This design was run with a modified .lib file in place of the original IHP SG13G2 PDK's. Gate delays, capacitances and power were changed (see the excerpt below), so these are not the results of the original IHP SG13G2. The PDK's .lef, .gds and wire RC files are unchanged.

## src/rtl/id_stage.sv

```systemverilog
// rtl/id_stage.sv - RV32I/E instruction decode stage: control decode, branch resolve,
// load-use interlock and the ID/EX pipeline register with a valid/ready handshake.
package id_stage_pkg;
  localparam int ALU_OP_WIDTH     = 4;
  localparam int ALU_SRC_WIDTH    = 2;
  localparam int IMM_GEN_OP_WIDTH = 3;

  localparam logic [ALU_OP_WIDTH-1:0] ALU_ADD  = 4'd0;
  localparam logic [ALU_OP_WIDTH-1:0] ALU_SUB  = 4'd1;
  localparam logic [ALU_OP_WIDTH-1:0] ALU_SLL  = 4'd2;
  localparam logic [ALU_OP_WIDTH-1:0] ALU_SLT  = 4'd3;
  localparam logic [ALU_OP_WIDTH-1:0] ALU_SLTU = 4'd4;
  localparam logic [ALU_OP_WIDTH-1:0] ALU_XOR  = 4'd5;
  localparam logic [ALU_OP_WIDTH-1:0] ALU_SRL  = 4'd6;
  localparam logic [ALU_OP_WIDTH-1:0] ALU_SRA  = 4'd7;
  localparam logic [ALU_OP_WIDTH-1:0] ALU_OR   = 4'd8;
  localparam logic [ALU_OP_WIDTH-1:0] ALU_AND  = 4'd9;

  localparam logic [ALU_SRC_WIDTH-1:0] ALU_SRC_REG     = 2'd0;
  localparam logic [ALU_SRC_WIDTH-1:0] ALU_SRC_IMM     = 2'd1;
  localparam logic [ALU_SRC_WIDTH-1:0] ALU_SRC_FOUR_PC = 2'd2;
  localparam logic [ALU_SRC_WIDTH-1:0] ALU_SRC_PC_IMM  = 2'd3;

  localparam logic [IMM_GEN_OP_WIDTH-1:0] IMM_GEN_NONE = 3'd0;
  localparam logic [IMM_GEN_OP_WIDTH-1:0] IMM_GEN_I    = 3'd1;
  localparam logic [IMM_GEN_OP_WIDTH-1:0] IMM_GEN_S    = 3'd2;
  localparam logic [IMM_GEN_OP_WIDTH-1:0] IMM_GEN_B    = 3'd3;
  localparam logic [IMM_GEN_OP_WIDTH-1:0] IMM_GEN_U    = 3'd4;
  localparam logic [IMM_GEN_OP_WIDTH-1:0] IMM_GEN_J    = 3'd5;
endpackage

module id_stage
  import id_stage_pkg::*;
#(
  parameter int XLEN           = 32,
  parameter int REG_ADDR_WIDTH = 5,
  parameter bit RVE            = 1'b0,
  parameter bit LOAD_USE_STALL = 1'b1
) (
  input  logic                        clk,
  input  logic                        rst_n,
  input  logic                        if_valid,
  output logic                        if_ready,
  input  logic [31:0]                 if_inst,
  input  logic [XLEN-1:0]             if_pc,
  output logic [REG_ADDR_WIDTH-1:0]   reg1_raddr,
  output logic [REG_ADDR_WIDTH-1:0]   reg2_raddr,
  input  logic [XLEN-1:0]             reg1_rdata,
  input  logic [XLEN-1:0]             reg2_rdata,
  input  logic                        flush,
  input  logic                        ex_ready,
  output logic                        ex_valid,
  output logic [XLEN-1:0]             ex_pc,
  output logic [31:0]                 ex_inst,
  output logic [XLEN-1:0]             ex_rs1_data,
  output logic [XLEN-1:0]             ex_rs2_data,
  output logic [REG_ADDR_WIDTH-1:0]   ex_rd,
  output logic                        ex_reg_wen,
  output logic [IMM_GEN_OP_WIDTH-1:0] ex_imm_gen_op,
  output logic [ALU_OP_WIDTH-1:0]     ex_alu_op,
  output logic [ALU_SRC_WIDTH-1:0]    ex_alu_src_sel,
  output logic                        ex_mem_ren,
  output logic                        ex_mem_wen,
  output logic [2:0]                  ex_funct3,
  output logic                        ex_branch,
  output logic                        ex_branch_taken,
  output logic                        ex_jump,
  output logic                        ex_illegal
);

  localparam logic [6:0] OPC_LOAD   = 7'b0000011;
  localparam logic [6:0] OPC_OP_IMM = 7'b0010011;
  localparam logic [6:0] OPC_AUIPC  = 7'b0010111;
  localparam logic [6:0] OPC_STORE  = 7'b0100011;
  localparam logic [6:0] OPC_OP     = 7'b0110011;
  localparam logic [6:0] OPC_LUI    = 7'b0110111;
  localparam logic [6:0] OPC_BRANCH = 7'b1100011;
  localparam logic [6:0] OPC_JALR   = 7'b1100111;
  localparam logic [6:0] OPC_JAL    = 7'b1101111;

  logic [6:0] opcode, funct7;
  logic [2:0] funct3;
  logic [4:0] rd_f, rs1_f, rs2_f;

  assign opcode = if_inst[6:0];
  assign rd_f   = if_inst[11:7];
  assign funct3 = if_inst[14:12];
  assign rs1_f  = if_inst[19:15];
  assign rs2_f  = if_inst[24:20];
  assign funct7 = if_inst[31:25];

  logic                        rd_used, rs1_used, rs2_used, legal;
  logic                        mem_ren, mem_wen, branch, jump, taken;
  logic [ALU_OP_WIDTH-1:0]     alu_op;
  logic [ALU_SRC_WIDTH-1:0]    alu_src;
  logic [IMM_GEN_OP_WIDTH-1:0] imm_op;
  logic                        eq, lt_s, lt_u;

  assign eq   = reg1_rdata == reg2_rdata;
  assign lt_s = $signed(reg1_rdata) < $signed(reg2_rdata);
  assign lt_u = reg1_rdata < reg2_rdata;

  function automatic logic [ALU_OP_WIDTH-1:0] alu_map(input logic [2:0] f3, input logic alt);
    case (f3)
      3'b000:  alu_map = alt ? ALU_SUB : ALU_ADD;
      3'b001:  alu_map = ALU_SLL;
      3'b010:  alu_map = ALU_SLT;
      3'b011:  alu_map = ALU_SLTU;
      3'b100:  alu_map = ALU_XOR;
      3'b101:  alu_map = alt ? ALU_SRA : ALU_SRL;
      3'b110:  alu_map = ALU_OR;
      default: alu_map = ALU_AND;
    endcase
  endfunction

  always_comb begin
    rd_used  = 1'b0;
    rs1_used = 1'b0;
    rs2_used = 1'b0;
    legal    = 1'b1;
    mem_ren  = 1'b0;
    mem_wen  = 1'b0;
    branch   = 1'b0;
    jump     = 1'b0;
    taken    = 1'b0;
    alu_op   = ALU_ADD;
    alu_src  = ALU_SRC_REG;
    imm_op   = IMM_GEN_NONE;
    case (opcode)
      OPC_OP: begin
        rd_used  = 1'b1;
        rs1_used = 1'b1;
        rs2_used = 1'b1;
        alu_op   = alu_map(funct3, funct7[5]);
        legal    = (funct7 == 7'b0000000) ||
                   (funct7 == 7'b0100000 && (funct3 == 3'b000 || funct3 == 3'b101));
      end
      OPC_OP_IMM: begin
        rd_used  = 1'b1;
        rs1_used = 1'b1;
        alu_src  = ALU_SRC_IMM;
        imm_op   = IMM_GEN_I;
        // Only shifts carry funct7; elsewhere those bits are immediate.
        case (funct3)
          3'b001: begin
            alu_op = ALU_SLL;
            legal  = funct7 == 7'b0000000;
          end
          3'b101: begin
            alu_op = alu_map(funct3, funct7[5]);
            legal  = (funct7 == 7'b0000000) || (funct7 == 7'b0100000);
          end
          default: alu_op = alu_map(funct3, 1'b0);
        endcase
      end
      OPC_LOAD: begin
        rd_used  = 1'b1;
        rs1_used = 1'b1;
        alu_src  = ALU_SRC_IMM;
        imm_op   = IMM_GEN_I;
        mem_ren  = 1'b1;
      end
      OPC_STORE: begin
        rs1_used = 1'b1;
        rs2_used = 1'b1;
        alu_src  = ALU_SRC_IMM;
        imm_op   = IMM_GEN_S;
        mem_wen  = 1'b1;
      end
      OPC_BRANCH: begin
        rs1_used = 1'b1;
        rs2_used = 1'b1;
        imm_op   = IMM_GEN_B;
        branch   = 1'b1;
        case (funct3)
          3'b000:  taken = eq;
          3'b001:  taken = !eq;
          3'b100:  taken = lt_s;
          3'b101:  taken = !lt_s;
          3'b110:  taken = lt_u;
          3'b111:  taken = !lt_u;
          default: legal = 1'b0;
        endcase
      end
      OPC_JAL: begin
        rd_used = 1'b1;
        jump    = 1'b1;
        alu_src = ALU_SRC_FOUR_PC;
        imm_op  = IMM_GEN_J;
      end
      OPC_JALR: begin
        rd_used  = 1'b1;
        rs1_used = 1'b1;
        jump     = 1'b1;
        alu_src  = ALU_SRC_FOUR_PC;
        imm_op   = IMM_GEN_I;
        legal    = funct3 == 3'b000;
      end
      OPC_LUI: begin
        rd_used = 1'b1;
        alu_src = ALU_SRC_IMM;
        imm_op  = IMM_GEN_U;
      end
      OPC_AUIPC: begin
        rd_used = 1'b1;
        alu_src = ALU_SRC_PC_IMM;
        imm_op  = IMM_GEN_U;
      end
      default: legal = 1'b0;
    endcase
    if (RVE && ((rd_used && rd_f[4]) || (rs1_used && rs1_f[4]) || (rs2_used && rs2_f[4])))
      legal = 1'b0;
    // An illegal instruction travels down the pipe with no side effects.
    if (!legal) begin
      rd_used  = 1'b0;
      rs1_used = 1'b0;
      rs2_used = 1'b0;
      mem_ren  = 1'b0;
      mem_wen  = 1'b0;
      branch   = 1'b0;
      jump     = 1'b0;
      taken    = 1'b0;
      alu_op   = ALU_ADD;
      alu_src  = ALU_SRC_REG;
      imm_op   = IMM_GEN_NONE;
    end
  end

  logic [REG_ADDR_WIDTH-1:0] rd_dec;
  logic                      reg_wen_dec, hazard, adv, transfer;

  assign reg1_raddr  = rs1_used ? REG_ADDR_WIDTH'(rs1_f) : '0;
  assign reg2_raddr  = rs2_used ? REG_ADDR_WIDTH'(rs2_f) : '0;
  assign rd_dec      = rd_used ? REG_ADDR_WIDTH'(rd_f) : '0;
  assign reg_wen_dec = rd_used && (rd_f != 5'd0);

  assign hazard = LOAD_USE_STALL && ex_valid && ex_mem_ren && (ex_rd != '0) &&
                  ((rs1_used && reg1_raddr == ex_rd) || (rs2_used && reg2_raddr == ex_rd));
  assign adv      = !ex_valid || ex_ready;
  assign if_ready = adv && !hazard && !flush;
  assign transfer = if_valid && if_ready;

  always_ff @(posedge clk or negedge rst_n) begin
    if (!rst_n) begin
      ex_valid        <= 1'b0;
      ex_pc           <= '0;
      ex_inst         <= '0;
      ex_rs1_data     <= '0;
      ex_rs2_data     <= '0;
      ex_rd           <= '0;
      ex_reg_wen      <= 1'b0;
      ex_imm_gen_op   <= '0;
      ex_alu_op       <= '0;
      ex_alu_src_sel  <= '0;
      ex_mem_ren      <= 1'b0;
      ex_mem_wen      <= 1'b0;
      ex_funct3       <= '0;
      ex_branch       <= 1'b0;
      ex_branch_taken <= 1'b0;
      ex_jump         <= 1'b0;
      ex_illegal      <= 1'b0;
    end else if (flush) begin
      ex_valid <= 1'b0;
    end else if (adv && transfer) begin
      ex_valid        <= 1'b1;
      ex_pc           <= if_pc;
      ex_inst         <= if_inst;
      ex_rs1_data     <= reg1_rdata;
      ex_rs2_data     <= reg2_rdata;
      ex_rd           <= rd_dec;
      ex_reg_wen      <= reg_wen_dec;
      ex_imm_gen_op   <= imm_op;
      ex_alu_op       <= alu_op;
      ex_alu_src_sel  <= alu_src;
      ex_mem_ren      <= mem_ren;
      ex_mem_wen      <= mem_wen;
      ex_funct3       <= funct3;
      ex_branch       <= branch;
      ex_branch_taken <= taken;
      ex_jump         <= jump;
      ex_illegal      <= !legal;
    end else if (adv) begin
      ex_valid <= 1'b0;
    end
  end

endmodule

```

## config.mk

```make
export PLATFORM = ihp-sg13g2
export DESIGN_NAME = id_stage
export DESIGN_NICKNAME = d
export VERILOG_FILES = /design/src/rtl/id_stage.sv
export SDC_FILE = /design/constraint.sdc
export NUM_CORES = 1
export LEC_CHECK = 0
export ABC_AREA = 1
export ABC_CLOCK_PERIOD_IN_PS = 1500
export BUFFER_PORTS_ARGS = -buffer_cell sg13g2_buf_2
export CORE_ASPECT_RATIO = 0.75
export CORE_MARGIN = 24
export CORE_UTILIZATION = 52
export DETAILED_ROUTE_END_ITERATION = 8
export LIB_FILES = /design/modified/sg13g2_stdcell_typ_1p20V_25C.lib
export PLACE_DENSITY = 0.79
export SYNTH_ARGS = -nofsm -noshare
export SYNTH_HDL_FRONTEND = slang
export SYNTH_SLANG_ARGS = --single-unit
export TNS_END_PERCENT = 10
```

## constraint.sdc

```tcl
create_clock -name clk -period 1.5 [get_ports clk]
set_input_delay 0.45 -clock clk [delete_from_list [all_inputs] [get_ports clk]]
set_output_delay 0.45 -clock clk [all_outputs]
set_load 0.05 [all_outputs]
```

## ihp-sg13g2_excerpts/config.mk

```make
# Some lines of ihp-sg13g2/config.mk
# The design's config.mk overrides what is set with ?=.
export DONT_USE_CELLS += \
sg13g2_lgcp_1 \
sg13g2_sighold \
sg13g2_slgcp_1 \
sg13g2_dfrbp_2
export IO_PLACER_V ?= Metal2
export IO_PLACER_H ?= Metal3
export MIN_ROUTING_LAYER    ?= Metal2
export MAX_ROUTING_LAYER    ?= Metal5
```

## ihp-sg13g2_excerpts/tech.lef

```lef
# Some lines of ihp-sg13g2/lef/sg13g2_tech.lef
LAYER Metal1
  TYPE ROUTING ;
  DIRECTION HORIZONTAL ;
  PITCH 0.42 ;
  WIDTH 0.16 ;
END Metal1
LAYER Metal2
  TYPE ROUTING ;
  DIRECTION VERTICAL ;
  PITCH 0.48 ;
  WIDTH 0.20 ;
END Metal2
LAYER Metal3
  TYPE ROUTING ;
  DIRECTION HORIZONTAL ;
  PITCH 0.42 ;
  WIDTH 0.20 ;
END Metal3
LAYER Metal4
  TYPE ROUTING ;
  DIRECTION VERTICAL ;
  PITCH 0.48 ;
  WIDTH 0.20 ;
END Metal4
LAYER Metal5
  TYPE ROUTING ;
  DIRECTION HORIZONTAL ;
  PITCH 0.42 ;
  WIDTH 0.20 ;
END Metal5
# Some lines of ihp-sg13g2/lef/sg13g2_stdcell.lef
SITE CoreSite
  CLASS CORE ;
  SIZE 0.48 BY 3.78 ;
END CoreSite
```

## ihp-sg13g2_excerpts/setRC.tcl

```tcl
# Some lines of ihp-sg13g2/setRC.tcl
# Resistance in kohm and capacitance in pF, per um of wire. Final timing uses extracted values instead.
set_layer_rc -layer Metal2 -resistance 2.53519E-03 -capacitance 1.69121E-04
set_layer_rc -layer Metal3 -resistance 1.54329E-03 -capacitance 1.82832E-04
set_layer_rc -layer Metal4 -resistance 6.31424E-04 -capacitance 1.66454E-04
set_layer_rc -layer Metal5 -resistance 6.84051E-04 -capacitance 8.57431E-05
set_wire_rc -signal -resistance 2.07259E-03 -capacitance 1.73072E-04
set_wire_rc -clock -resistance 2.48603E-03 -capacitance 1.44812E-04
```

## ihp-sg13g2_excerpts/modified/cells.lib

```liberty
/* modified .lib: these are not the original PDK's values */
/* An excerpt, not the whole library; the values are the modified ones that the flow read. It holds,
   for a selection of cell families, the type with the most instances after synthesis of run 1. Some
   cells of the worst setup path after layout of run 1 are included. Some of that path's arcs have
   their delay table, with only the index points near the path's slews and loads. Where several
   tables fit an arc's edges, the slowest sets its delay; tables that set no delay on this path are
   left out. The other tables are samples, cut to their first index points. Other cells, attributes
   and tables are omitted. */
/* /design/modified/sg13g2_stdcell_typ_1p20V_25C.lib (modified) */
library (sg13g2_stdcell_typ_1p20V_25C) {
  delay_model : table_lookup;
  capacitive_load_unit (1,pf);
  leakage_power_unit : "1pW";
  time_unit : "1ns";
  voltage_unit : "1V";
  input_threshold_pct_fall : 50;
  input_threshold_pct_rise : 50;
  nom_voltage : 1.2;
  output_threshold_pct_fall : 50;
  output_threshold_pct_rise : 50;
  slew_lower_threshold_pct_fall : 20;
  slew_lower_threshold_pct_rise : 20;
  slew_upper_threshold_pct_fall : 80;
  slew_upper_threshold_pct_rise : 80;
  power_lut_template (POWER_7x7ds1) {
    variable_1 : input_transition_time;
    variable_2 : total_output_net_capacitance;
  }
  lu_table_template (TIMING_DELAY_7x7ds1) {
    variable_1 : input_net_transition;
    variable_2 : total_output_net_capacitance;
  }
  power_lut_template (passive_POWER_7x1ds1) {
    variable_1 : input_transition_time;
  }
  cell (sg13g2_a21oi_1) {
    area : 9.072;
    cell_leakage_power : 157.978;
    pin (Y) {
      direction : "output";
      function : "!((A1*A2)+B1)";
      timing () {
        related_pin : "A1";
        timing_sense : negative_unate;
        timing_type : combinational;
        cell_rise (TIMING_DELAY_7x7ds1) {
          index_1 ("0.0186, 0.0966, 0.174");
          index_2 ("0.001, 0.0234, 0.039");
          values ( \
            "0.0272079, 0.103648, 0.155867", \
            "0.0421357, 0.122474, 0.174939", \
            "0.0503072, 0.138302, 0.191435" \
          );
        }
      }
    }
    pin (A1) {
      direction : "input";
      capacitance : 0.00352629;
    }
    pin (A2) {
      direction : "input";
      capacitance : 0.0035679;
    }
    pin (B1) {
      direction : "input";
      capacitance : 0.0033676;
    }
  }
  cell (sg13g2_and2_1) {
    area : 9.072;
    cell_leakage_power : 122.473;
    pin (X) {
      direction : "output";
      function : "(A*B)";
      timing () {
        related_pin : "A";
        timing_sense : positive_unate;
        timing_type : combinational;
        cell_rise (TIMING_DELAY_7x7ds1) {
          index_1 ("0.0186, 0.0966");
          index_2 ("0.001, 0.0234");
          values ( \
            "0.0384525, 0.0783476", \
            "0.0571226, 0.0975821" \
          );
        }
      }
    }
    pin (A) {
      direction : "input";
      capacitance : 0.00294937;
    }
    pin (B) {
      direction : "input";
      capacitance : 0.0029419;
    }
  }
  cell (sg13g2_buf_16) {
    area : 45.36;
    cell_leakage_power : 1149.87;
    pin (X) {
      direction : "output";
      function : "A";
    }
    pin (A) {
      direction : "input";
      capacitance : 0.0242109;
    }
  }
  cell (sg13g2_buf_2) {
    area : 9.072;
    pin (X) {
      direction : "output";
      function : "A";
      timing () {
        related_pin : "A";
        timing_sense : positive_unate;
        timing_type : combinational;
        cell_rise (TIMING_DELAY_7x7ds1) {
          index_1 ("0.0186, 0.0966, 0.174");
          index_2 ("0.001, 0.0468");
          values ( \
            "0.0504615, 0.113582", \
            "0.0841576, 0.148251", \
            "0.10596, 0.171386" \
          );
        }
      }
    }
    pin (A) {
      direction : "input";
      capacitance : 0.00371935;
    }
  }
  cell (sg13g2_buf_8) {
    area : 23.5872;
    pin (X) {
      direction : "output";
      function : "A";
      timing () {
        related_pin : "A";
        timing_sense : positive_unate;
        timing_type : combinational;
        cell_rise (TIMING_DELAY_7x7ds1) {
          index_1 ("0.0186, 0.0966");
          index_2 ("0.001, 0.1872");
          values ( \
            "0.0502834, 0.11584", \
            "0.0843107, 0.150926" \
          );
        }
      }
    }
    pin (A) {
      direction : "input";
      capacitance : 0.0121634;
    }
  }
  cell (sg13g2_dfrbpq_1) {
    area : 48.9888;
    cell_leakage_power : 622.83;
    pin (Q) {
      direction : "output";
      function : "IQ";
      timing () {
        related_pin : "CLK";
        timing_sense : non_unate;
        timing_type : rising_edge;
        cell_rise (TIMING_DELAY_7x7ds1) {
          index_1 ("0.0186, 0.0966, 0.174");
          index_2 ("0.001, 0.0234");
          values ( \
            "0.12036, 0.170598", \
            "0.14929, 0.199971", \
            "0.169055, 0.219643" \
          );
        }
      }
    }
    pin (CLK) {
      direction : "input";
      capacitance : 0.00409913;
      internal_power () {
        rise_power (passive_POWER_7x1ds1) {
          index_1 ("0.0186, 0.0966, 0.174");
          values ( \
            "0.0190005, 0.0183361, 0.0183815" \
          );
        }
      }
    }
    pin (D) {
      direction : "input";
      capacitance : 0.00210104;
    }
    pin (RESET_B) {
      direction : "input";
      capacitance : 0.00752826;
    }
    ff (IQ,IQN) {
      clear : "RESET_B'";
      clocked_on : "CLK";
      next_state : "D";
    }
  }
  cell (sg13g2_inv_1) {
    area : 5.4432;
    cell_leakage_power : 100.175;
    pin (Y) {
      direction : "output";
      function : "!(A)";
    }
    pin (A) {
      direction : "input";
      capacitance : 0.00326889;
    }
  }
  cell (sg13g2_inv_4) {
    area : 10.8864;
    pin (Y) {
      direction : "output";
      function : "!(A)";
      timing () {
        related_pin : "A";
        timing_sense : negative_unate;
        timing_type : combinational;
        cell_fall (TIMING_DELAY_7x7ds1) {
          index_1 ("0.0186, 0.0966");
          index_2 ("0.001, 0.0936, 0.156");
          values ( \
            "0.00894553, 0.0396629, 0.0588187", \
            "0.0175892, 0.0647224, 0.0855613" \
          );
        }
      }
    }
    pin (A) {
      direction : "input";
      capacitance : 0.0127921;
    }
  }
  cell (sg13g2_nand2_1) {
    area : 7.2576;
    cell_leakage_power : 103.182;
    pin (Y) {
      direction : "output";
      function : "!(A*B)";
      timing () {
        related_pin : "B";
        timing_sense : negative_unate;
        timing_type : combinational;
        cell_fall (TIMING_DELAY_7x7ds1) {
          index_1 ("0.0186, 0.0966");
          index_2 ("0.001, 0.0234");
          values ( \
            "0.0192835, 0.0704963", \
            "0.0328319, 0.090783" \
          );
        }
      }
      internal_power () {
        related_pin : "B";
        rise_power (POWER_7x7ds1) {
          index_1 ("0.0186, 0.0966");
          index_2 ("0.001, 0.0234");
          values ( \
            "0.00299231, 0.00321864", \
            "0.0027583, 0.00300982" \
          );
        }
      }
    }
    pin (A) {
      direction : "input";
      capacitance : 0.0031168;
    }
    pin (B) {
      direction : "input";
      capacitance : 0.00321637;
    }
  }
  cell (sg13g2_nand3_1) {
    area : 9.072;
    pin (Y) {
      direction : "output";
      function : "!(A*B*C)";
      timing () {
        related_pin : "A";
        timing_sense : negative_unate;
        timing_type : combinational;
        cell_rise (TIMING_DELAY_7x7ds1) {
          index_1 ("0.0186, 0.0966, 0.174");
          index_2 ("0.001, 0.0234");
          values ( \
            "0.0140902, 0.049163", \
            "0.0271118, 0.0728024", \
            "0.0335734, 0.0915877" \
          );
        }
      }
    }
    pin (A) {
      direction : "input";
      capacitance : 0.00311015;
    }
    pin (B) {
      direction : "input";
      capacitance : 0.00325025;
    }
    pin (C) {
      direction : "input";
      capacitance : 0.0032175;
    }
  }
  cell (sg13g2_nor2_1) {
    area : 7.2576;
    cell_leakage_power : 112.776;
    pin (Y) {
      direction : "output";
      function : "!(A+B)";
      timing () {
        related_pin : "A";
        timing_sense : negative_unate;
        timing_type : combinational;
        cell_rise (TIMING_DELAY_7x7ds1) {
          index_1 ("0.0186, 0.0966");
          index_2 ("0.001, 0.0234, 0.039");
          values ( \
            "0.0285246, 0.117584, 0.178633", \
            "0.0446152, 0.138747, 0.200002" \
          );
        }
      }
    }
    pin (A) {
      direction : "input";
      capacitance : 0.0040137;
    }
    pin (B) {
      direction : "input";
      capacitance : 0.00385316;
    }
  }
  cell (sg13g2_o21ai_1) {
    area : 9.072;
    cell_leakage_power : 210.222;
    pin (Y) {
      direction : "output";
      function : "!((A1+A2)*B1)";
      timing () {
        related_pin : "B1";
        timing_sense : negative_unate;
        timing_type : combinational;
        when : "(!A1 * A2)";
        cell_fall (TIMING_DELAY_7x7ds1) {
          index_1 ("0.0186, 0.0966");
          index_2 ("0.001, 0.0234");
          values ( \
            "0.0222887, 0.0915573", \
            "0.0374627, 0.120381" \
          );
        }
      }
      internal_power () {
        related_pin : "B1";
        rise_power (POWER_7x7ds1) {
          index_1 ("0.0186, 0.0966, 0.174");
          index_2 ("0.001, 0.0234, 0.039");
          values ( \
            "0.00217494, 0.00283448, 0.00282469", \
            "0.00197797, 0.00253137, 0.00258141", \
            "0.0021684, 0.00234559, 0.00252071" \
          );
        }
      }
    }
    pin (A1) {
      direction : "input";
      capacitance : 0.00421444;
    }
    pin (A2) {
      direction : "input";
      capacitance : 0.00417575;
    }
    pin (B1) {
      direction : "input";
      capacitance : 0.00401204;
    }
  }
  cell (sg13g2_or2_1) {
    area : 9.072;
    cell_leakage_power : 149.363;
    pin (X) {
      direction : "output";
      function : "(A+B)";
      timing () {
        related_pin : "A";
        timing_sense : positive_unate;
        timing_type : combinational;
        cell_rise (TIMING_DELAY_7x7ds1) {
          index_1 ("0.0186, 0.0966");
          index_2 ("0.001, 0.0234");
          values ( \
            "0.0315654, 0.068511", \
            "0.052377, 0.0896157" \
          );
        }
      }
    }
    pin (A) {
      direction : "input";
      capacitance : 0.002765;
    }
    pin (B) {
      direction : "input";
      capacitance : 0.00257277;
    }
  }
  cell (sg13g2_xnor2_1) {
    area : 14.5152;
    cell_leakage_power : 297.994;
    pin (Y) {
      direction : "output";
      function : "!(A^B)";
      timing () {
        related_pin : "A";
        timing_sense : non_unate;
        timing_type : combinational;
        cell_rise (TIMING_DELAY_7x7ds1) {
          index_1 ("0.0186, 0.0966, 0.174");
          index_2 ("0.001, 0.0234");
          values ( \
            "0.0522203, 0.178958", \
            "0.0786603, 0.20984", \
            "0.0950853, 0.236512" \
          );
        }
      }
    }
    pin (A) {
      direction : "input";
      capacitance : 0.00567801;
    }
    pin (B) {
      direction : "input";
      capacitance : 0.00513919;
    }
  }
}
```

The following results are with the modified .lib, not the original.
The excerpt's cells in the synthesized netlist of run 1
Instances and area
  nand2_1: count 229, total area 1662.0 µm²
  inv_1: count 178, total area 968.9 µm²
  o21ai_1: count 158, total area 1433.4 µm²
  dfrbpq_1: count 150, total area 7348.3 µm²
  nand3_1: count 40, total area 362.9 µm²
  buf_16: count 22, total area 997.9 µm²
  nor2_1: count 20, total area 145.2 µm²
  a21oi_1: count 10, total area 90.7 µm²
  and2_1: count 8, total area 72.6 µm²
  buf_8: count 6, total area 141.5 µm²
  buf_2: count 5, total area 45.4 µm²
  xnor2_1: count 4, total area 58.1 µm²
  inv_4: count 1, total area 10.9 µm²
  or2_1: count 1, total area 9.1 µm²
  other types (15): count 145, total area 1536.7 µm²
  all cells: count 977, total area 14883.4 µm²

Slew, load and delay along the final worst setup path of run 1
Loads are pin plus wire capacitance. Wire resistance can move a delay away from a plain table lookup.
Launch
  path kind: input port to output port
  input arrival: 0.4500 ns
Arcs
  buf_2: arc A to X, edge in and out rise to rise, input wire delay 0.0003 ns, slew at the input 0.0006 ns, fanout 4, load 0.0286 pF, cell delay 0.0804 ns
  inv_4: arc A to Y, edge in and out rise to fall, input wire delay 0.0003 ns, slew at the input 0.0604 ns, fanout 2, load 0.0078 pF, cell delay 0.0165 ns
  nand3_1: arc C to Y, edge in and out fall to rise, input wire delay 0.0001 ns, slew at the input 0.0105 ns, fanout 2, load 0.0088 pF, cell delay 0.0275 ns
  inv_1: arc A to Y, edge in and out rise to fall, input wire delay 0.0001 ns, slew at the input 0.0285 ns, fanout 2, load 0.0084 pF, cell delay 0.0224 ns
  nand2_1: arc A to Y, edge in and out fall to rise, input wire delay 0.0000 ns, slew at the input 0.0180 ns, fanout 1, load 0.0041 pF, cell delay 0.0173 ns
  nand3_1: arc C to Y, edge in and out rise to fall, input wire delay 0.0000 ns, slew at the input 0.0185 ns, fanout 1, load 0.0056 pF, cell delay 0.0467 ns
  nand2b_1: arc B to Y, edge in and out fall to rise, input wire delay 0.0000 ns, slew at the input 0.0385 ns, fanout 1, load 0.0051 pF, cell delay 0.0250 ns
  o21ai_1: arc B1 to Y, edge in and out rise to fall, input wire delay 0.0000 ns, slew at the input 0.0209 ns, fanout 1, load 0.0078 pF, cell delay 0.0437 ns
  nand2b_2: arc B to Y, edge in and out fall to rise, input wire delay 0.0001 ns, slew at the input 0.0463 ns, fanout 2, load 0.0116 pF, cell delay 0.0242 ns
  nand3_1: arc A to Y, edge in and out rise to fall, input wire delay 0.0002 ns, slew at the input 0.0223 ns, fanout 5, load 0.0315 pF, cell delay 0.1262 ns
  nand3_1: arc A to Y, edge in and out fall to rise, input wire delay 0.0007 ns, slew at the input 0.1502 ns, fanout 1, load 0.0040 pF, cell delay 0.0389 ns
  nand2_1: arc B to Y, edge in and out rise to fall, input wire delay 0.0000 ns, slew at the input 0.0302 ns, fanout 1, load 0.0070 pF, cell delay 0.0353 ns
  nand2b_2: arc B to Y, edge in and out fall to rise, input wire delay 0.0001 ns, slew at the input 0.0284 ns, fanout 2, load 0.0072 pF, cell delay 0.0176 ns
  and2_1: arc A to X, edge in and out rise to rise, input wire delay 0.0000 ns, slew at the input 0.0178 ns, fanout 1, load 0.0128 pF, cell delay 0.0593 ns
  buf_8: arc A to X, edge in and out rise to rise, input wire delay 0.0001 ns, slew at the input 0.0370 ns, fanout 1, load 0.0553 pF, cell delay 0.0771 ns
End of the path
  data arrival time: 1.1111 ns
  required time: 1.0500 ns
  path slack: -0.0611 ns

The following results are with the modified .lib, not the original.
==> results of run 1 <==
kinds of logic after synthesis:
group | share of synthesized area
AO/OA/AOI/OAI | 0.109
flip-flops | 0.494
buffers and inverters | 0.152
AND/OR/NAND/NOR | 0.241
XOR/XNOR | 0.00390
final timing paths:
path	start	to	slack (ns)
setup / recovery	if_inst[14]	if_ready	-0.06
max in group asynchronous	rst_n	ex_rs2_data[27]	0.73
hold / removal	if_inst[11]	ex_rd[4]	0.19
setup reg to reg	ex_rd[4]	ex_rs2_data[17]	0.30
hold reg to reg	ex_mem_wen	ex_mem_wen	0.21
min in group asynchronous	rst_n	ex_rs2_data[10]	0.32
metrics by stage:
step	worst slack, ns	setup TNS (ns)	cell area, um2	instances
3_5_place_dp	-0.161	-18.65	17800	1373
6_report	-0.0611	-0.542	19700	1446
2_1_floorplan	-0.0191	-0.171	14900	977
4_1_cts	-0.0534	-0.410	19700	1447
3_3_place_gp	-0.114	-13.06	17800	1373
5_1_grt	-0.114	-1.16	19700	1446
per-layer routing:
metal	vias to the layer above	wire length (um)
Metal5	-	19
Metal4	6	966
Metal3	178	17900
Metal2	3579	19700
Metal1	4075	-
repair_timing:
action                     in CTS  in global routing
hold buffers                    0                  0
setup endpoints to repair      11                 20
resized for setup              37                  9
setup buffers                  15                  2
pin swaps                       6                  4
sequential cells by signal, indices dropped and copies added (netlist names):
signal           count
ex_jump              1
ex_alu_src_sel       2
ex_imm_gen_op        3
ex_illegal           1
ex_rs1_data         32
ex_mem_wen           1
ex_reg_wen           1
ex_rd                5
ex_pc               32
ex_alu_op            4
ex_valid             1
ex_inst             32
ex_mem_ren           1
ex_branch            1
ex_branch_taken      1
ex_rs2_data         32
worst reg2reg max path, stage by stage, from the launching register on:
cell and delay (ns):
dfrbpq_1 0.19, inv_1 0.04, xnor2_1 0.09, a221oi_1 0.06, and3_1 0.08, nand3_1 0.04
nand2_1 0.03, nand2b_2 0.02, buf_1 0.07, nand3_1 0.07, buf_8 0.11, buf_4 0.13
buf_4 0.11, nand2_1 0.04, o21ai_1 0.03
cell usage in the layout (no fill, tap or decap):
master,synthesis,layout
and3_1,2,2
and2_2,0,3
nor2_1,20,19
inv_2,6,15
nor4_1,1,1
nor2_2,0,1
a221oi_1,4,4
inv_1,178,168
nand2b_2,3,3
a22oi_1,3,3
nand2_1,229,225
a21oi_1,10,10
buf_2,5,317
nand4_1,10,10
nor3_1,3,3
buf_4,1,24
dfrbpq_1,150,150
or2_1,1,1
a21o_1,1,1
and2_1,8,5
nor2b_1,4,4
nand2b_1,13,13
buf_16,22,17
buf_8,6,59
buf_1,6,92
nand3_1,40,40
nand2_2,86,90
inv_4,1,2
nand3b_1,2,2
o21ai_1,158,158
xnor2_1,4,4
power groups by stage:
| stage | sequential [mW] | clock [mW] | combinational (mW) |
|---|---|---|---|
| after floorplan | 11.5 | 0 | 0.878 |
| after global placement | 10.7 | 0 | 2.50 |
| after detailed placement | 10.7 | 0 | 2.53 |
| after CTS | 10.6 | 5.18 | 2.56 |
| after global routing | 10.7 | 5.39 | 2.72 |
| final | 10.6 | 5.15 | 2.55 |
final cells by class:
| type | count | area (um2) | area share |
|---|---|---|---|
| clock buffer | 59 | 1590 | 0.0808 |
| inverter | 185 | 1050 | 0.0529 |
| multi-input combinational | 602 | 5290 | 0.268 |
| sequential | 150 | 7350 | 0.372 |
| timing repair buffer | 450 | 4460 | 0.226 |
==> impl_metrics.toml, run 1 <==
[pwr]
finalPower_mw = 18.3
p_switching_mw = 3.77
p_comb_frac = 0.139
internal_power_mw = 14.5
powerDensity_nw_per_um2 = 928
leakage_nw = 979
seqPwrFrac = 0.580
ir_worst_vdd_mv = 28.6
clock_power_share = 0.281
switching_share = 0.206

[final_layout]
drive_gt1_frac = 0.367
nets = 1571
syn_to_final_growth_pct = 32.6
num-fill-cells = 1322
post-route-util = 0.705
antenna_cells = 0

[routing]
via_per_inst = 5.42
vias = 7838
dr.pass1.iters = 5
wl_per_cell_um = 26.7
drt-initial-drc-count = 455
drt-total-wl_um = 38600
drc = 0
postRouteAntennaNets = 0

[floorplanning]
die_w_um = 243
rows = 38
dieHeight_um = 195
tap_cells = 0
coreArea_um2 = 28000
start_util = 0.532
dieArea_um2 = 47300
ioPinCount = 297

[timing]
rsz0062_at_grt = "yes"
finalMaxSlewViolations = 0
fin_worst_skew_ns = 0.0106
fin_crit_sh = 1.04
slew_headroom = 0.893
finalSetupViolCount = 11
worst_slew_pin_slew_ns = 0.268
fin_ws_ns = -0.0611
max_freq_ghz = 0.641
drv_fanout = 1
min_period_ns = 1.56
hold_violations = 0
holdWs_ns = 0.193

[yosys]
synth_area_um2 = 14900
syn-num-nets = 1110
syn_area_per_cell_um2 = 15.2
yosys.area.top_type = "dfrbpq_1"
synthTopCellsByCount = "nand2_1, inv_1, o21ai_1"
netlist_instances = 977
synth_ff_type = "dfrbpq_1"
yosysSeqAreaShare = 0.494
ys_types = 29
synth_seq_cells = 150
synth_warnings = 1
synthTopCellsByArea = "dfrbpq_1, nand2_1, o21ai_1"
synth.most_common_cell = "nand2_1"
yosys.area.top_type_share = 0.494

[global_routing]
overflow = 0
metal2_usage = 0.256
gr-max-usage-layer = "Metal2"
antenna_found_initial = 0
grt_pass1_vias = 8192
gr-usage-all-layers = 0.107
grt_max_degree = 17
metal3_usage = 0.179
use_metal4 = 0.0000901
grt_pass1_wl_um = 58400

[clock_network]
cts-root-buf = "buf_8"
clk_pin_slew_worst_paths_ns = 0.02
cts_buffers = 49
htree_num_levels = 5
clk_latency_ns = 0.39
cts.sinks = 150
cts_tree = "done"
clockBufferDepth = 3

[critical_path]
cp_max_fo = 5
cp_cell_sequence = "buf_2, inv_4, nand3_1, inv_1, nand2_1, nand3_1, nand2b_1, o21ai_1, nand2b_2, nand3_1, nand3_1, nand2_1, nand2b_2, and2_1, buf_8"
cp.required_ns = 1.05
cp-end-kind = "output pin"
rr_worst_depth = 14
worstSetupPathType = "input port to output pin"
cp.depth = 15
slowest_stage = "nand3_1"
worst-path-buf-inv = 4
critPathLaunchType = "input port"
cpPeakStageDelay_ns = 0.13
critPathArrivalTime_ns = 1.11
critPathTopFamily = "simple AND/OR/NAND/NOR gates"
crit_top_cell = "nand3_1"

[min_path]
min_path_type = "input port to flop"
hold_depth = 3

[status]
violations = "fanout limit, setup timing"
outcome = "finished, violations left"

[flow_run]
cap_violations = 0

[place]
io_buffers = 296
place_hpwl_um = 30900
gp_congestion = 0.590
Note: power is estimated with default switching activity, not from simulation.
==> run 2: changes to the inputs <==
Settings changed: CORE_MARGIN 24 to unset.
The following results are with the modified .lib, not the original.
==> impl_metrics.toml, run 2 (synthesis results as in run 1) <==
[status]
outcome = "finished, violations left"
violations = "fanout limit, setup timing"

[routing]
drt-total-wl_um = 36400
dr.pass1.iters = 5
postRouteAntennaNets = 0
drt-initial-drc-count = 391
via_per_inst = 5.35
vias = 7717
wl_per_cell_um = 25.2
drc = 0

[critical_path]
rr_worst_depth = 14
critPathLaunchType = "input port"
cp-end-kind = "output pin"
worst-path-buf-inv = 6
worstSetupPathType = "input port to output pin"
reg2reg_slack_ns = 0.30
cp_max_fo = 5
cp.required_ns = 1.05
cpPeakStageDelay_ns = 0.13
r2r_start = "ex_rd[4]"
critPathArrivalTime_ns = 1.11
r2r_end = "ex_inst[11]"
cp_cell_sequence = "buf_16, nand2_2, inv_2, nand3_1, inv_1, nand2_2, inv_2, nand2_2, o21ai_1, and2_2, nand2_1, inv_2, buf_8"
critPathTopFamily = "simple AND/OR/NAND/NOR gates"
slowest_stage = "o21ai_1"

[global_routing]
metal3_usage = 0.189
grt_pass1_wl_um = 55000
grt_max_degree = 17
use_metal4 = 0.000718
gr-max-usage-layer = "Metal2"
antenna_found_initial = 0
grt_pass1_vias = 8057
metal2_usage = 0.266
gr-usage-all-layers = 0.112
overflow = 0

[timing]
slew_headroom = 0.886
fin_worst_skew_ns = 0.0202
drv_fanout = 1
max_freq_ghz = 0.640
fin_ws_ns = -0.0624
fin_tns_setup_ns = -0.551
finalMaxSlewViolations = 0
min_period_ns = 1.56
holdWs_ns = 0.197
finalSetupViolCount = 11
worst_slew_pin_slew_ns = 0.286
rsz0062_at_grt = "yes"
hold_violations = 0
fin_crit_sh = 1.04

[place]
io_buffers = 296
dp_cells = 1365
gp_congestion = 0.550
post-place-ws_ns = -0.118
place_hpwl_um = 29100
placed_area_um2 = 17600

[clock_network]
clk_pin_slew_worst_paths_ns = 0.02
clockBufferDepth = 3
cts_buffers = 49
cts.sinks = 150
clk_latency_ns = 0.39
cts-root-buf = "buf_8"
htree_num_levels = 5
postCtsHoldBufs = 0
cts_tree = "done"

[floorplanning]
ioPinCount = 297
start_util = 0.532
coreArea_um2 = 28000
dieArea_um2 = 41800
tap_cells = 0
rows = 38
die_w_um = 230
dieHeight_um = 182

[flow_run]
cap_violations = 0

[pwr]
ir_worst_vdd_mv = 28.0
leakage_nw = 996
finalPower_mw = 18.3
powerDensity_nw_per_um2 = 932

[final_layout]
final_cell_mix = "buf_2, nand2_1, inv_1"
final_cell_area_um2 = 19600
drive_gt1_frac = 0.364
syn_to_final_growth_pct = 32.0
nets = 1567
fin_cells = 1442
post-route-util = 0.702
antenna_cells = 0
layout_commonest_cell = "buf_2"

[min_path]
hold_depth = 3
hp-start = "if_pc[26]"
min_path_type = "input port to flop"
whs_endpoint = "ex_pc[26]"
run 2: changes by cell type in the layout (fill, tap and decap cells not counted), moves of 2 or more:
cell   delta
buf_1     +3
buf_2    +10
buf_4    -19
inv_2     +2
run 2: final cells by class:
class	instances	area [um2]
Fill cell	1311	8340
Clock buffer	59	1590
Sequential cell	150	7350
Multi-Input combinational cell	602	5300
Inverter	185	1040
Timing Repair Buffer	446	4370
run 2: how the worst max path moves through the flow:
stage                      from       endpoint  depth (start not counted)
global placement    if_inst[27]  reg2_raddr[0]                         11
global route         if_inst[1]  reg2_raddr[4]                         13
CTS                  if_inst[1]       if_ready                         14
floorplan            if_inst[0]  reg2_raddr[1]                         14
finish               if_inst[1]  reg2_raddr[0]                         13
detailed placement  if_inst[27]  reg2_raddr[4]                         11
run 2: routing by layer:
metal / wire length [um] / vias to the layer above
Metal4: 843 / 0
Metal1: - / 4070
Metal5: 0 / -
Metal2: 18400 / 3515
Metal3: 17100 / 132
run 2: power breakdown:
group | total [mW] | internal [mW] | switching [mW]
clock network | 5.17 | 3.31 | 1.86
logic | 2.52 | 0.844 | 1.68
registers | 10.6 | 10.4 | 0.238
total | 18.3 | 14.5 | 3.77
run 2: what timing repair did:
item | 4_1_cts | 5_1_grt
gates resized for setup | 39 | 13
pin swaps | 7 | 5
endpoints found under the setup margin | 11 | 12
setup buffers | 20 | 4
run 2: worst reg2reg max path: stages, from the launching register on:
cell and delay [ns]:
dfrbpq_1 0.19, inv_1 0.04, xnor2_1 0.09, a221oi_1 0.06
and3_1 0.08, nand3_1 0.04, nand2_1 0.03, nand2b_2 0.03
buf_1 0.07, nand3_1 0.06, buf_4 0.13, buf_1 0.13
buf_8 0.10, nand2_2 0.02, o21ai_1 0.03
==> run 3: changes to the inputs <==
Settings changed: ABC_CLOCK_PERIOD_IN_PS 1500 to 1300, CORE_UTILIZATION 52 to 47, PLACE_DENSITY 0.79 to 0.75.
Clock period 1.5 ns to 1.3 ns, I/O delays scaled along.
The following results are with the modified .lib, not the original.
==> impl_metrics.toml, run 3 (synthesis results as in run 1) <==
[clock_network]
postCtsHoldBufs = 0
clk_latency_ns = 0.38
htree_num_levels = 5
clockBufferDepth = 3
cts_tree = "done"
cts_buffers = 49
cts-root-buf = "buf_8"
clk_pin_slew_worst_paths_ns = 0.03
cts.sinks = 150

[timing]
slew_headroom = 0.894
rsz0062_at_grt = "yes"
min_period_ns = 1.46
max_freq_ghz = 0.685
worst_slew_pin_slew_ns = 0.266
hold_violations = 0
finalMaxSlewViolations = 0
fin_crit_sh = 1.12
finalSetupViolCount = 19
fin_worst_skew_ns = 0.00878
drv_fanout = 1
fin_ws_ns = -0.161

[routing]
wl_per_cell_um = 25.3
via_per_inst = 5.28
drt-initial-drc-count = 375
vias = 7733
drt-total-wl_um = 37000
drc = 0
postRouteAntennaNets = 0
dr.pass1.iters = 4

[floorplanning]
rows = 40
start_util = 0.480
die_w_um = 240
dieArea_um2 = 45500
coreArea_um2 = 31000
dieHeight_um = 189
ioPinCount = 297
tap_cells = 0

[final_layout]
final_cell_mix = "buf_2, nand2_1, inv_1"
drive_gt1_frac = 0.381
syn_to_final_growth_pct = 38.1
layout_commonest_cell = "buf_2"
final_cell_area_um2 = 20600
post-route-util = 0.663
antenna_cells = 0
nets = 1589

[critical_path]
cp.required_ns = 0.91
critPathLaunch = "if_inst[0]"
r2r_start = "ex_rd[2]"
critPathLaunchType = "input port"
worstSetupPathType = "input port to output pin"
cp-end-kind = "output pin"
rr_worst_depth = 14
critPathArrivalTime_ns = 1.07
cp_max_fo = 3

[status]
outcome = "finished, violations left"
violations = "fanout limit, setup timing"

[pwr]
leakage_nw = 1230
powerDensity_nw_per_um2 = 1030
ir_worst_vdd_mv = 47.1

[flow_run]
cap_violations = 0

[place]
gp_congestion = 0.565
io_buffers = 296
place_hpwl_um = 29700
placed_area_um2 = 18300

[min_path]
hp-start = "flush"
min_path_type = "input port to flop"
hold_depth = 2

[global_routing]
overflow = 0
grt_pass1_vias = 8239
grt_max_degree = 17
gr-usage-all-layers = 0.106
grt_pass1_wl_um = 56000
antenna_found_initial = 0
-- run 3: through the flow --
stage                     hold WS (ns)  total power [mW]  cells  setup TNS, ns  setup slack, ns
after global routing             0.105              21.7   1464          -3.02           -0.222
after floorplan                  0.291              14.3    977         -0.478          -0.0444
after CTS                        0.105              21.2   1469          -1.90           -0.137
after detailed placement         0.200              15.3   1381         -40.40           -0.542
after global placement           0.199              15.3   1378         -27.86           -0.235
final                            0.138              21.2   1464          -1.77           -0.161
-- run 3: layout make-up --
cell class                 count  area (um2)
timing repair buffer         468        5190
sequential                   150        7350
multi-input combinational    602        5340
inverter                     185        1080
clock buffer                  59        1590
fill                        1513       10400
-- run 3: path summary, 6_finish.rpt --
kind / end / slack [ns]
max: if_ready / -0.16
min: ex_valid / 0.14
max reg2reg: ex_rs1_data[2] / 0.11
min reg2reg: ex_reg_wen / 0.21
max in group asynchronous: ex_rs2_data[23] / 0.66
min in group asynchronous: ex_inst[17] / 0.26
-- run 3: report_power, final --
group          internal, mW  switching, mW
Clock                  3.81           2.07
Sequential             12.0          0.278
Combinational          1.08           1.96
Total                  16.9           4.31
-- run 3: routing by layer --
metal | vias up | routed length, um | track usage | share of wire
Metal1 | 4115 | - | - | -
Metal2 | 3490 | 18800 | 0.244 | 0.51
Metal3 | 128 | 17600 | 0.186 | 0.48
Metal4 | 0 | 585 | 0.000578 | 0.016
Metal5 | - | 0 | 0 | 0
-- run 3: what timing repair did --
action | in CTS | in global routing
setup buffers | 29 | 0
setup endpoints to repair | 34 | 45
gates resized for setup | 50 | 14
pin swaps | 15 | 3
-- run 3: critical path, stage by stage --
cell      delay, ns
buf_16         0.04
nand2_2        0.03
inv_2          0.02
nand3_1        0.06
inv_1          0.04
nand2_2        0.03
inv_2          0.02
nand2_2        0.04
o21ai_1        0.14
nand3_1        0.07
nand2_1        0.03
nand2b_2       0.03
and2_2         0.05
buf_8          0.07
